--- src/rtl/calc2_port_responder.sv ---
// calc2_port_responder: DUT-side end of one calc2 request port.
// A request takes two cycles: the command, operand 1 and tag, then operand 2.
// The add, sub and shift result is returned as a one-cycle tagged response
// LATENCY edges after the edge that samples operand 2.
// Optional feature macro: CALC2_SHIFT_EN. When it is defined, commands 5 and 6
// execute as logical shifts. When it is undefined, the shifter is left out and
// commands 5 and 6 answer with an error response.
module calc2_port_responder #(
    parameter int unsigned LATENCY = 3
) (
    input  logic        c_clk,
    input  logic        reset_n,
    input  logic [3:0]  req_cmd_in,
    input  logic [31:0] req_data_in,
    input  logic [1:0]  req_tag_in,
    output logic [1:0]  out_resp,
    output logic [31:0] out_data,
    output logic [1:0]  out_tag
);

    localparam logic [1:0] RESP_OK  = 2'd1;
    localparam logic [1:0] RESP_ERR = 2'd2;

    typedef enum logic {
        S_IDLE,
        S_OP2
    } state_t;

    state_t      r_state;
    state_t      w_state_nxt;
    logic        w_accept;
    logic        w_push;

    // First-cycle capture of the request
    logic [3:0]  r_cmd;
    logic [31:0] r_op1;
    logic [1:0]  r_tag;
    logic        r_dup;

    // Execution result for the request in its operand-2 cycle
    logic [32:0] w_sum;
    logic [1:0]  w_res_resp;
    logic [31:0] w_res_data;

    // Delay line: one entry per stage
    logic [LATENCY-1:0] r_dl_valid;
    logic [LATENCY-1:0] r_dl_own;
    logic [1:0]         r_dl_resp [LATENCY];
    logic [31:0]        r_dl_data [LATENCY];
    logic [1:0]         r_dl_tag  [LATENCY];

    // Outstanding-tag table
    logic [3:0]  r_tags;
    logic [3:0]  w_clr_vec;
    logic [3:0]  w_set_vec;
    logic        w_dup;

    // FSM state register
    always_ff @(posedge c_clk or negedge reset_n) begin
        if (!reset_n) begin
            r_state <= S_IDLE;
        end else begin
            r_state <= w_state_nxt;
        end
    end

    // FSM next state: a nonzero command in IDLE always leads to the operand-2 cycle
    always_comb begin
        w_state_nxt = r_state;
        case (r_state)
            S_IDLE:  if (req_cmd_in != '0) w_state_nxt = S_OP2;
            S_OP2:   w_state_nxt = S_IDLE;
            default: w_state_nxt = S_IDLE;
        endcase
    end

    // FSM outputs: accept in IDLE, push the computed result in OP2
    always_comb begin
        w_accept = 1'b0;
        w_push   = 1'b0;
        case (r_state)
            S_IDLE:  w_accept = (req_cmd_in != '0);
            S_OP2:   w_push   = 1'b1;
            default: ;
        endcase
    end

    // Tag bookkeeping. A response that is emitted on this edge clears its tag
    // before the duplicate test, so that tag can be accepted again on the same edge.
    always_comb begin
        w_clr_vec = '0;
        if (r_dl_valid[LATENCY-1] && r_dl_own[LATENCY-1]) begin
            w_clr_vec = 4'b0001 << r_dl_tag[LATENCY-1];
        end
        w_dup     = r_tags[req_tag_in] & ~w_clr_vec[req_tag_in];
        w_set_vec = '0;
        if (w_accept && !w_dup) begin
            w_set_vec = 4'b0001 << req_tag_in;
        end
    end

    // Outstanding-tag table update
    always_ff @(posedge c_clk or negedge reset_n) begin
        if (!reset_n) begin
            r_tags <= '0;
        end else begin
            r_tags <= (r_tags & ~w_clr_vec) | w_set_vec;
        end
    end

    // Capture the command, operand 1, tag and duplicate status on accept
    always_ff @(posedge c_clk or negedge reset_n) begin
        if (!reset_n) begin
            r_cmd <= '0;
            r_op1 <= '0;
            r_tag <= '0;
            r_dup <= 1'b0;
        end else if (w_accept) begin
            r_cmd <= req_cmd_in;
            r_op1 <= req_data_in;
            r_tag <= req_tag_in;
            r_dup <= w_dup;
        end
    end

    // Compute the response from the captured operand 1 and the live operand 2
    always_comb begin
        w_sum      = {1'b0, r_op1} + {1'b0, req_data_in};
        w_res_resp = RESP_ERR;
        w_res_data = '0;
        case (r_cmd)
            4'd1: begin
                if (!w_sum[32]) begin
                    w_res_resp = RESP_OK;
                    w_res_data = w_sum[31:0];
                end
            end
            4'd2: begin
                if (req_data_in <= r_op1) begin
                    w_res_resp = RESP_OK;
                    w_res_data = r_op1 - req_data_in;
                end
            end
`ifdef CALC2_SHIFT_EN
            4'd5: begin
                w_res_resp = RESP_OK;
                w_res_data = r_op1 << req_data_in[4:0];
            end
            4'd6: begin
                w_res_resp = RESP_OK;
                w_res_data = r_op1 >> req_data_in[4:0];
            end
`endif
            default: ;
        endcase
        if (r_dup) begin
            w_res_resp = RESP_ERR;
            w_res_data = '0;
        end
    end

    // Delay line: stage 0 takes the new result, and every stage shifts each cycle.
    // A duplicate-tag entry does not own its tag, so its emission leaves the tag bit set.
    always_ff @(posedge c_clk or negedge reset_n) begin
        if (!reset_n) begin
            r_dl_valid <= '0;
            r_dl_own   <= '0;
            for (int unsigned i = 0; i < LATENCY; i++) begin
                r_dl_resp[i] <= '0;
                r_dl_data[i] <= '0;
                r_dl_tag[i]  <= '0;
            end
        end else begin
            r_dl_valid[0] <= w_push;
            r_dl_own[0]   <= w_push & ~r_dup;
            r_dl_resp[0]  <= w_push ? w_res_resp : 2'd0;
            r_dl_data[0]  <= w_push ? w_res_data : 32'd0;
            r_dl_tag[0]   <= w_push ? r_tag : 2'd0;
            for (int unsigned i = 1; i < LATENCY; i++) begin
                r_dl_valid[i] <= r_dl_valid[i-1];
                r_dl_own[i]   <= r_dl_own[i-1];
                r_dl_resp[i]  <= r_dl_resp[i-1];
                r_dl_data[i]  <= r_dl_data[i-1];
                r_dl_tag[i]   <= r_dl_tag[i-1];
            end
        end
    end

    // Output registers load the last stage, or all zeros when it is empty
    always_ff @(posedge c_clk or negedge reset_n) begin
        if (!reset_n) begin
            out_resp <= '0;
            out_data <= '0;
            out_tag  <= '0;
        end else if (r_dl_valid[LATENCY-1]) begin
            out_resp <= r_dl_resp[LATENCY-1];
            out_data <= r_dl_data[LATENCY-1];
            out_tag  <= r_dl_tag[LATENCY-1];
        end else begin
            out_resp <= '0;
            out_data <= '0;
            out_tag  <= '0;
        end
    end

endmodule

--- config.mk ---
export PLATFORM = asap7
export DESIGN_NAME = calc2_port_responder
export DESIGN_NICKNAME = d
export VERILOG_FILES = /design/src/rtl/calc2_port_responder.sv
export SDC_FILE = /design/constraint.sdc
export NUM_CORES = 1
export LEC_CHECK = 0
export ABC_AREA = 1
export CAP_MARGIN = 25
export CORE_UTILIZATION = 60
export CORNER = WC
export CTS_CLUSTER_DIAMETER = 15
export DETAILED_ROUTE_END_ITERATION = 8
export DONT_BUFFER_PORTS = 1
export GPL_TIMING_DRIVEN = 0
export PLACE_DENSITY_LB_ADDON = 0.3
export SYNTH_ARGS = -nofsm -noshare
export SYNTH_HDL_FRONTEND = slang
export SYNTH_SLANG_ARGS = --single-unit
--- constraint.sdc ---
# times in ps, capacitances in fF
create_clock -name c_clk -period 680 [get_ports c_clk]
set_input_delay 34 -clock c_clk [delete_from_list [all_inputs] [get_ports c_clk]]
set_output_delay 34 -clock c_clk [all_outputs]
set_load 1 [all_outputs]
-- Word level (Yosys, flattened, before mapping)
Index checks and enable logic that the tools add are counted.
- memories: 0
- latch bits: 0
- RAM bits: 0
- flip-flop bits (word level): 194
- logic and storage cells: 64
- bits of input ports: 40
- ROM bits: 0
- bitwise gates (word level): 8
- divide/modulo/power cells: 0
- shifts and indexed selects: 2
- multipliers: 0
- multiplexer cells: 24
- order comparisons: 2
- equality and inequality tests: 2
- reduce and logical (&&, ||, !) cells: 4
- add/subtract/negate cells: 2
- operators with widths (cell ; count):
    2-to-1 mux 32 bit ; 5
    one-hot mux 32 bit (2 select lines) ; 1
    adder 32 x 32 -> 33 bit ; 1
    less-or-equal comparator 32 bit ; 1
    subtractor 32 bit ; 1
    2-to-1 mux 2 bit ; 7
    2-to-1 mux 4 bit ; 2
    left shift 1 x 2 -> 4 bit (first input constant) ; 2
    2-to-1 mux 1 bit ; 5
    bitwise AND 4 bit ; 1
    binary-select mux 1 bit (select 2 bit) ; 2
    == test 4 x 1 -> 1 bit (second input constant) ; 1
    == test 4 x 2 -> 1 bit (second input constant) ; 1
    NOT 4 bit ; 1
    OR 4 bit ; 1
    one-hot mux 2 bit (2 select lines) ; 1
    nonzero test 4 bit ; 1
    less-than comparator 2 x 3 -> 1 bit (second input constant) ; 1
    NOT 1 bit ; 3
    bitwise AND 1 bit ; 2
    logical AND 1 bit ; 2
    one-hot mux 1 bit (2 select lines) ; 1
    logical NOT 1 bit ; 1

-- Logic depth before layout (Yosys ltp)
Gate-level depths: netlist (run 1).
- depth after elaboration: 10
- mapped depth: 15
- mapped depth without buffers: 15

-- Least setup slack after synthesis (run 1)
OpenSTA, ideal clock, no wires.
- path type: register to register
- start: register r_op1[1]
- end: register r_dl_data[84] (netlist bit)
- cell stages (with the launch flop): 14
- path buffers: 1
- data arrival time: 540.3 ps
- clock period less this slack: 579.4 ps
- slack: 100.6 ps
- cells stage by stage: DFFASRHQNx1 INVx1 FAx1 INVx1 NAND2x1 AOI21x1 NAND2x1 NAND2x1 AOI21x1 OAI21x1 NOR2x2 BUFx3 OAI21x1 AOI21x1
- word-level cells in the longest chain between the ends: 5
- elaborated cells between the ends (all ways): 8
- classes of those cells: add/sub: 2; order compare: 1; mux: 5
- ends and longest elaborated chain (what ; RTL line ; RTL):
    start: declaration ; 36 ; logic [31:0] r_op1;
    start signal: assignment ; 120 ; r_op1 <= req_data_in;
    subtractor 32 bit, or another cell as far along ; 141 ; w_res_data = r_op1 - req_data_in;
    2-to-1 mux 32 bit, on equally long branches ; 139, 133 ;
    one-hot mux 32 bit (2 select lines) * ; 131 ; case (r_cmd)
    2-to-1 mux 32 bit * ; 156 ; if (r_dup) begin
    2-to-1 mux 32 bit * ; 177 ; r_dl_data[0] <= w_push ? w_res_data : 32'd0;
    end signal: indexed assignment ; 183 ; r_dl_data[i] <= r_dl_data[i-1];
    end: declaration ; 49 ; logic [31:0] r_dl_data [LATENCY];
Every way passes the cells marked *; elsewhere a longest branch is shown, timed or not.
A chain may end at the register's enable or synchronous reset.

-- Final worst setup path (run 1)
- start: register r_op1[11]
- end: register r_dl_data[65] (netlist bit)
- word-level cells in the longest chain between the ends: 5
- elaborated cells between the ends (all ways): 7
- classes of those cells: add/sub: 1; order compare: 1; mux: 5
- ends and longest elaborated chain (what ; RTL line):
    adder 32 x 32 -> 33 bit / less-or-equal comparator 32 bit (equally long branches) ; 128, 139
    2-to-1 mux 32 bit, on equally long branches ; 133, 139
    one-hot mux 32 bit (2 select lines) * ; 131
    2-to-1 mux 32 bit * ; 156
    2-to-1 mux 32 bit * ; 177
Marked as above.

==> out/metrics.yaml, run 1 <==
cts:
  clock-sinks: 194
  htree_levels: 4
  cts_buffers: 17
  clockRootBuffer: "BUFx4"
  clk_path_buf_depth: 2
  cts_tree: "done"
  clkLatencyLatePin_ps: 135
  clk_pin_slew_ps: 31
finish:
  stdcell_count: 1936
  final_area_um2: 217
  fin_util_pct: 71.7
  drive_gt1_share_pct: 23.1
  nFillCells: 1540
  final_nets: 1837
  diodes: 0
  area_delta_synth_final_pct: 17.0
power:
  netSwitchingFraction_pct: 46.4
  ir_worst_vdd_mv: 2.34
  p_leak_nw: 1900
  powerDensity_mw_per_mm2: 4450
  p_clk_share_pct: 20.7
  seqPwrFrac_pct: 23.6
  switchingPower_mw: 0.448
  p_comb_share_pct: 55.7
  intPower_mw: 0.515
placement:
  io_buffer_count: 0
  dpl.hpwl_um: 2710
  placed_area_um2: 197
  dp.cells: 1735
  gp_congestion: 0.622
logic_synthesis:
  synth_comb_area_leader: "compound AO/OA/AOI/OAI gates"
  synth_seq_cells: 194
  async_reset_ff_share_pct: 100
  ys_top_cells_by_count: "288 x INVx1, 194 x DFFASRHQNx1, 187 x NOR2x1, 155 x NAND2x1, 140 x AOI21x1"
  yosys.area_share.simple_pct: 21.4
  yosys-top-cells-area: "DFFASRHQNx1 40%, NOR2x1 8.8%, AOI21x1 8.8%"
  ys_seq_area_share_pct: 39.7
  synth_top_cell_by_area: "DFFASRHQNx1"
  synth_compound_area_share_pct: 21.6
  synth_top_flop_cell: "DFFASRHQNx1"
  synth_top_area_share_pct: 39.7
  syn_area_um2: 185
  synth_cell_types: 29
  synthAdderAreaFrac_pct: 1.78
  synth.most_common_cell: "INVx1"
  synthXorXnorAreaFrac_pct: 7.10
  avgSynthCellArea_um2: 0.131
  ys_warn_count: 1
  synthCells: 1414
detailed_routing:
  vias: 12195
  drt_first_pass_iters: 4
  wl_per_cell_um: 1.78
  drc: 0
  totalWireLength_um: 3460
  drtIter0Drc: 170
  viasPerCell: 6.30
  drtAntennaViolNets: 0
timing:
  finalCritPeriodShare_pct: 96.6
  finalHoldViolations: 0
  setup_violations: 0
  rsz0062_at_grt: "no"
  setup_tns_ps: 0
  worstMarginPinSlew_ps: 119
  finClkSkew_ps: 17.7
  finalCriticalPeriod_ps: 657
  max_freq_mhz: 1520
  slew_headroom_pct: 62.7
  maxSlewViolCount: 0
  timing.hold.ws_ps: 6.59
floorplan:
  start_util_pct: 61.3
  die_area_um2: 383
  core-area_um2: 302
  boundaryPins: 76
  fp.dieH_um: 19.6
  rows: 64
  die_w_um: 19.6
global_route:
  grt_pass1_wl_um: 5550
  grtUsageTotal_pct: 11.3
  overflow: 0
  grt_max_degree: 156
  grt_pass1_vias: 11462
critical_path:
  critPathKind: "reg -> reg"
  cpMostUsedCell: "AOI21x1"
  r2r_start: "r_op1[11]"
  start_kind: "flip-flop"
  cp_max_fo: 10
  crit_start: "r_op1[11]"
  path_cells: "XOR2x2 -> NAND2x1 -> NOR2x1 -> AND2x2 -> OAI21x1 -> AOI21x1 -> INVx1 -> AOI21x1 -> BUFx4f -> NAND2x1 -> AOI21x1 -> BUFx2"
  cpMaxStageDelayCell: "DFFASRHQNx1"
  arrival_ps: 749
  cp-end-kind: "flip-flop"
  cp.required_ps: 772
  slowest_delay_ps: 118
flow_run:
  cap_violations: 0
min_path:
  hp-class: "in -> reg"
  hp-start: "req_data_in[8]"
status:
  outcome: "finished, final reports clean"
kinds of logic after synthesis:
logic type,after synthesis
compound gates,355
fa+ha+maj,24
xor+xnor,82
simple gates,434
flops,194
buf+inv,324
other cells,1
final timing paths:
| check | to | slack [ps] | depth (start not counted) |
|---|---|---|---|
| worst max-delay path | r_dl_data[65] | 23 | 12 |
| worst min-delay path | r_dl_data[72] | 7 | 4 |
| worst max register to register | r_dl_data[65] | 23 | 12 |
| worst min register to register | r_dl_data[7] | 57 | 1 |
| max in group asynchronous | r_dl_tag[5] | 461 | 8 |
| min in group asynchronous | r_op1[2] | 19 | 6 |
state kept, by name, indices dropped and copies added (netlist names):
signal / count
out_resp: 2
out_data: 32
r_tag: 2
r_cmd: 4
out_tag: 2
r_dl_resp: 6
r_dup: 1
r_dl_valid: 3
r_op1: 32
r_dl_own: 3
r_dl_tag: 6
r_dl_data: 96
r_tags: 4
r_state: 1
through the flow:
| stage | setup WS, ps | power, mW |
|---|---|---|
| finish | 23.1 | 0.964 |
| global route | 6.14 | 1.00 |
| CTS | 13.1 | 0.958 |
| detailed placement | 22.7 | 0.729 |
| global placement | 23.2 | 0.723 |
| floorplan | 101 | 0.674 |
repair_timing:
action | CTS | global route
setup buffers | 0 | 6
hold buffers | 157 | 4
setup endpoints to repair | 0 | 13
endpoints found under the hold margin | 260 | 13
layout by cell type, fill, tap and decap left out, types with 2 or more instances in the layout:
| cell type | synthesis | routed |
|---|---|---|
| AND2x2 | 37 | 37 |
| AND3x1 | 10 | 10 |
| AND4x1 | 2 | 2 |
| AO21x1 | 50 | 50 |
| AOI211x1 | 3 | 3 |
| AOI21x1 | 140 | 140 |
| BUFx10 | 0 | 16 |
| BUFx2 | 22 | 189 |
| BUFx24 | 0 | 2 |
| BUFx3 | 11 | 11 |
| BUFx6f | 2 | 3 |
| BUFx8 | 0 | 2 |
| CKINVDCx6p67 | 0 | 2 |
| CKINVDCx8 | 0 | 2 |
| DFFASRHQNx1 | 194 | 194 |
| FAx1 | 2 | 2 |
| INVx1 | 288 | 288 |
| INVx5 | 0 | 5 |
| MAJx2 | 22 | 22 |
| NAND2x1 | 155 | 155 |
| NAND3x1 | 2 | 2 |
| NOR2x1 | 187 | 187 |
| NOR3x1 | 18 | 18 |
| OA21x2 | 20 | 20 |
| OAI21x1 | 133 | 133 |
| OAI22x1 | 8 | 8 |
| OR2x2 | 16 | 16 |
| OR3x1 | 5 | 5 |
| TIEHIx1 | 1 | 194 |
| XNOR2x2 | 27 | 27 |
| XOR2x2 | 55 | 55 |
layout make-up:
| type | count | area [µm²] | area share [%] |
|---|---|---|---|
| buffer | 36 | 2.97 | 1.37 |
| clock buffer | 20 | 3.69 | 1.70 |
| clock inverter | 12 | 2.38 | 1.10 |
| inverter | 288 | 12.6 | 5.81 |
| multi-input combinational | 895 | 96.1 | 44.3 |
| sequential | 194 | 73.5 | 33.9 |
| tap | 128 | 3.73 | 1.72 |
| tie | 194 | 8.49 | 3.92 |
| timing repair buffer | 169 | 13.2 | 6.10 |
metal layers:
metal | wire length (µm) | track usage, %
M7 | 0 | 0
M3 | 1850 | 25.0
M6 | 0 | 0
M2 | 1180 | 25.2
M4 | 344 | 2.30
M5 | 80 | 2.38
power by group through the flow:
stage	Combinational (mW)	Sequential, mW	Clock, mW
detailed placement	0.497	0.233	0
global placement	0.491	0.232	0
CTS	0.527	0.229	0.202
finish	0.537	0.228	0.200
floorplan	0.443	0.230	0
global route	0.560	0.229	0.211
worst max-delay path, delay by kind of cell (launching register included):
kind | cells | cell delay [ps]
compound gates | 4 | 138
buf+inv | 3 | 122
flops | 1 | 118
simple gates | 4 | 145
xor+xnor | 1 | 90
Note: power is estimated with default switching activity, not from simulation.
==> inputs of run 2 (changes only) <==
--- a/config.mk
+++ b/config.mk
@@ -7,13 +7,15 @@
 export LEC_CHECK = 0
 export ABC_AREA = 1
 export CAP_MARGIN = 25
+export CORE_ASPECT_RATIO = 0.8
 export CORE_UTILIZATION = 60
 export CORNER = WC
 export CTS_CLUSTER_DIAMETER = 15
 export DETAILED_ROUTE_END_ITERATION = 8
 export DONT_BUFFER_PORTS = 1
 export GPL_TIMING_DRIVEN = 0
-export PLACE_DENSITY_LB_ADDON = 0.3
+export PLACE_DENSITY = 0.79
+export SETUP_SLACK_MARGIN = 30.0
 export SYNTH_ARGS = -nofsm -noshare
 export SYNTH_HDL_FRONTEND = slang
 export SYNTH_SLANG_ARGS = --single-unit
==> run 2 against run 1 <==
Effect of this change:
- die area is 0.11% higher
- hold slack got worse by 0.25 ps
- fmax up 2.3%
- clock-buffer cell count unchanged
- sequential share of layout area down 0.15 points
- sequential power about the same
- clock power grew 6%
- wire length increased by 4.7%
- sequential cell count unchanged
- design area is 0.46% higher
- clock skew is 6.3 ps lower
- final cell count decreased by 0.52%
- largest cell class unchanged
- largest power group unchanged
==> out/metrics.yaml, run 2 (synthesis results as in run 1) <==
status:
  outcome: "finished, final reports clean"
detailed_routing:
  drc: 0
  drtIter0Drc: 209
  drtAntennaViolNets: 0
  vias: 12673
  totalWireLength_um: 3620
  viasPerCell: 6.58
  drt_first_pass_iters: 4
  wl_per_cell_um: 1.88
cts:
  cts_tree: "done"
  clk_pin_slew_ps: 29
  htree_levels: 4
  clkLatencyLatePin_ps: 130
  clockRootBuffer: "BUFx4"
  clock-sinks: 194
  clk_path_buf_depth: 2
  cts_buffers: 17
floorplan:
  boundaryPins: 76
  die_w_um: 21.6
  die_area_um2: 384
  core-area_um2: 302
  fp.dieH_um: 17.7
  rows: 57
  start_util_pct: 61.4
critical_path:
  r2r_end: "r_dl_data[93]"
  r2r_slack_ps: 38
  start_kind: "flip-flop"
  arrival_ps: 726
  cp-end-kind: "flip-flop"
  cp_max_fo: 10
  cp.required_ps: 764
  r2r_start: "r_op1[9]"
  crit_start: "r_op1[9]"
  critPathKind: "reg -> reg"
  r2r_cells: 11
power:
  switchingPower_mw: 0.458
  p_clk_share_pct: 21.7
  netSwitchingFraction_pct: 46.6
  p_leak_nw: 1920
  seqPwrFrac_pct: 23.1
  powerDensity_mw_per_mm2: 4510
  ir_worst_vdd_mv: 1.89
  intPower_mw: 0.523
  finalPower_mw: 0.982
  p_comb_share_pct: 55.2
flow_run:
  cap_violations: 0
finish:
  nFillCells: 1535
  area_delta_synth_final_pct: 17.5
  layout_common_cells: "288 x INVx1, 194 x DFFASRHQNx1, 194 x TIEHIx1"
  drive_gt1_share_pct: 23.2
  final_nets: 1841
  reg_top3: "r_dl_data: 96 flops, out_data: 32 flops, r_op1: 32 flops"
  diodes: 0
  top_register: "r_dl_data"
  largest_reg_flops: 96
  layout_commonest_cell: "INVx1"
timing:
  rsz0062_at_grt: "yes"
  worstMarginPinSlew_ps: 117
  finalCritPeriodShare_pct: 94.4
  setup_violations: 0
  max_freq_mhz: 1560
  maxSlewViolCount: 0
  slew_headroom_pct: 63.4
  finalHoldViolations: 0
  finClkSkew_ps: 11.4
  finalCriticalPeriod_ps: 642
  setup_tns_ps: 0
min_path:
  min_path_cells: 4
  hp-class: "in -> reg"
  hp-start: "req_data_in[21]"
  hold-path-endpoint: "r_op1[21]"
global_route:
  grt_max_degree: 157
  grtUsageTotal_pct: 11.8
  grt_pass1_wl_um: 5750
  overflow: 0
  grt_pass1_vias: 11516
placement:
  io_buffer_count: 0
  gp_congestion: 0.641
  dpl.hpwl_um: 2790
[run 2: power groups by stage]
stage | logic [mW] | clock network [mW] | registers [mW]
after floorplan | 0.443 | 0 | 0.230
after global placement | 0.493 | 0 | 0.232
after detailed placement | 0.498 | 0 | 0.232
after CTS | 0.530 | 0.217 | 0.227
after global routing | 0.566 | 0.224 | 0.229
final | 0.542 | 0.213 | 0.227
[run 2: how the worst max path moves through the flow]
| stage | endpoint | slack (ps) |
|---|---|---|
| final | r_dl_data[93] | 38 |
| after global routing | r_dl_resp[5] | 26 |
| after CTS | r_dl_data[65] | 34 |
| after detailed placement | r_dl_data[93] | 17 |
| after global placement | r_dl_data[93] | 21 |
| after floorplan | r_dl_data[84] | 101 |
[run 2: worst max-delay path: stages, from the launching register on]
cell and delay [ps]:
DFFASRHQNx1 126, XOR2x2 87, NAND2x1 36, NOR2x1 38, AND2x2 41, OAI21x1 27
AOI21x1 38, INVx1 31, AOI21x1 52, BUFx6f 59, OAI21x1 26, AOI21x1 30
[run 2: routing by layer]
layer	share of wire (%)	vias up	GRT usage, %	wire length, µm
M6	0	0	0	0
M2	37	6894	29.2	1350
M5	2.3	0	2.50	85
M1	-	4928	-	-
M4	12	79	2.91	429
M7	0	-	0	0
M3	49	772	23.2	1760
[run 2: area by class of cell]
class | count | area [µm²] | share of cell area [%]
multi-input combinational | 895 | 96.1 | 44.1
sequential | 194 | 73.5 | 33.8
timing repair buffer | 173 | 13.5 | 6.21
inverter | 288 | 12.6 | 5.79
tie | 194 | 8.49 | 3.90
clock buffer | 20 | 3.85 | 1.77
tap | 114 | 3.32 | 1.53
clock inverter | 12 | 3.18 | 1.46
buffer | 36 | 3.12 | 1.43
[run 2: metrics by stage]
step	cell area, µm²	cells	worst slack (ps)	util, %	hold WS [ps]
global placement	197	1721	20.7	65.3	11.7
floorplan	194	1607	101	-	5.75
detailed placement	197	1721	16.7	65.3	11.1
finish	218	1926	37.9	72.2	6.34
global route	218	1926	25.7	72.2	1.22
CTS	216	1910	34.1	71.5	0.864
[run 2: repair_timing]
action / CTS / global route
endpoints found under the hold margin: 261 / 29
pin swaps: 0 / 3
hold buffers: 155 / 3
endpoints found under the setup margin: 16 / 20
setup buffers: 2 / 11
==> inputs of run 3 (changes only) <==
--- a/config.mk
+++ b/config.mk
@@ -8,13 +8,13 @@
 export ABC_AREA = 1
 export CAP_MARGIN = 25
 export CORE_ASPECT_RATIO = 0.8
-export CORE_UTILIZATION = 60
+export CORE_UTILIZATION = 50
 export CORNER = WC
 export CTS_CLUSTER_DIAMETER = 15
 export DETAILED_ROUTE_END_ITERATION = 8
 export DONT_BUFFER_PORTS = 1
 export GPL_TIMING_DRIVEN = 0
-export PLACE_DENSITY = 0.79
+export PLACE_DENSITY = 0.69
 export SETUP_SLACK_MARGIN = 30.0
 export SYNTH_ARGS = -nofsm -noshare
 export SYNTH_HDL_FRONTEND = slang
==> run 3 against run 2 <==
Effect of this change:
- first-iteration DRC count is 9.6% higher
- fmax grew 0.31%
- combinational power is essentially flat
- via count down 0.24%
- final cell count increased by 0.21%
- register-to-register slack better by 2 ps
- largest cell class unchanged
- largest power group unchanged
==> out/metrics.yaml, run 3 (synthesis results as in run 1) <==
finish:
  final_nets: 1833
  top_register: "r_dl_data"
  layout_common_cells: "288 x INVx1, 194 x DFFASRHQNx1, 194 x TIEHIx1"
  nFillCells: 1951
  area_delta_synth_final_pct: 18.3
  reg_top3: "r_dl_data: 96 flops, out_data: 32 flops, r_op1: 32 flops"
  diodes: 0
  stdcell_count: 1930
  drive_gt1_share_pct: 22.9
  fin_util_pct: 60.0
  layout_commonest_cell: "INVx1"
  largest_reg_flops: 96
critical_path:
  slowest_delay_ps: 91
  critPathKind: "reg -> reg"
  cpMostUsedCell: "NAND2x1"
  crit_start: "r_op1[0]"
  cp-end-kind: "flip-flop"
  r2r_start: "r_op1[0]"
  path_cells: "INVx1 -> NAND2x1 -> INVx1 -> FAx1 -> INVx1 -> NAND2x1 -> AOI21x1 -> NAND2x1 -> NAND2x1 -> AOI21x1 -> OAI21x1 -> NOR2x2 -> BUFx6f -> OAI21x1 -> AOI21x1"
  cp_num_buf_inv: 4
  cp.required_ps: 751
  cp_max_fo: 10
  arrival_ps: 711
  start_kind: "flip-flop"
  cpMaxStageDelayCell: "DFFASRHQNx1"
  cp_top_family: "compound AO/OA/AOI/OAI gates"
timing:
  worstMarginPinSlew_ps: 145
  maxSlewViolCount: 0
  finalCritPeriodShare_pct: 94.1
  setup_violations: 0
  max_freq_mhz: 1560
  finalCriticalPeriod_ps: 640
  slew_headroom_pct: 54.6
  setup_tns_ps: 0
  finalHoldViolations: 0
  rsz0062_at_grt: "yes"
  finClkSkew_ps: 13.5
detailed_routing:
  wl_per_cell_um: 2.02
  drt_first_pass_iters: 4
  totalWireLength_um: 3910
  drtIter0Drc: 229
  vias: 12643
  drtAntennaViolNets: 0
  drc: 0
  viasPerCell: 6.55
power:
  ir_worst_vdd_mv: 3.15
  powerDensity_mw_per_mm2: 4780
  finalPower_mw: 1.05
  p_leak_nw: 1960
floorplan:
  core-area_um2: 366
  start_util_pct: 50.7
  die_w_um: 23.5
  die_area_um2: 452
  boundaryPins: 76
  fp.dieH_um: 19.2
  rows: 63
placement:
  dp.cells: 1733
  gp_congestion: 0.628
  dpl.hpwl_um: 3070
  io_buffer_count: 0
cts:
  cts_buffers: 17
  clkLatencyLatePin_ps: 121
  clockRootBuffer: "BUFx8"
  clk_path_buf_depth: 2
  clk_pin_slew_ps: 22
  htree_levels: 4
  clock-sinks: 194
  cts_tree: "done"
status:
  outcome: "finished, final reports clean"
global_route:
  grt_max_degree: 195
  grtUsageTotal_pct: 10.6
  grt_pass1_wl_um: 6020
  overflow: 0
  grt_pass1_vias: 11651
min_path:
  hp-start: "req_data_in[22]"
  hp-class: "in -> reg"
flow_run:
  cap_violations: 0
==> run 3: cell types whose count changed in the layout (fill, tap and decap cells not counted), sizes merged <==
cell     delta
CKINVDC     -1
INV         -1
BUF         -6
==> run 3: final cells by class <==
type,instances,area (µm²),share of cell area (%)
multi-input cells,895,96.1,43.8
flip-flops and latches,194,73.5,33.5
repair buffers,165,12.9,5.89
inverters,288,12.6,5.75
tie cells,194,8.49,3.87
clock buffers,22,6.21,2.83
well taps,126,3.67,1.68
plain buffers,36,3.09,1.41
clock inverters,10,2.64,1.20
==> run 3: final timing paths <==
path                            endpoint  slack (ps)  depth (start not counted)
max                        r_dl_data[90]          40                         15
min                        r_dl_data[86]         0.9                          4
max reg2reg                r_dl_data[90]          40                         15
min reg2reg                r_dl_data[23]          58                          1
max in group asynchronous       r_op1[5]         500                          6
min in group asynchronous  r_dl_data[11]          17                          5
==> run 3: report_power, final <==
group	leakage, nW	internal [mW]	switching, mW
sequential	382	0.206	0.0197
combinational	1420	0.212	0.330
clock	156	0.162	0.115
total	1960	0.580	0.465
==> run 3: timing repair <==
| item | CTS | global route |
|---|---|---|
| setup buffers | 5 | 9 |
| endpoints found under the hold margin | 251 | 80 |
| pin swaps | 1 | 3 |
| endpoints found under the setup margin | 30 | 21 |
| hold buffers | 134 | 15 |
==> run 3: metrics by stage <==
stage	hold slack (ps)	cell area, µm²	setup WS (ps)
final	0.905	219	39.9
after global routing	0.201	219	23.7
after CTS	0.228	217	31.3
after detailed placement	11.7	197	-7.25
after global placement	11.8	197	1.25
after floorplan	5.75	194	101
==> run 3: metal layers <==
metal | track usage, % | routed length [µm]
M7 | 0 | 0
M5 | 1.60 | 62
M6 | 0 | 3
M4 | 3.34 | 352
M3 | 21.5 | 1930
M2 | 25.5 | 1560
==> run 3: worst min-delay path, delay by kind of cell <==
kind | cells | cell delay [ps]
AOI/OAI and AO/OA | 3 | 59
xor gates and xnor gates | 1 | 44
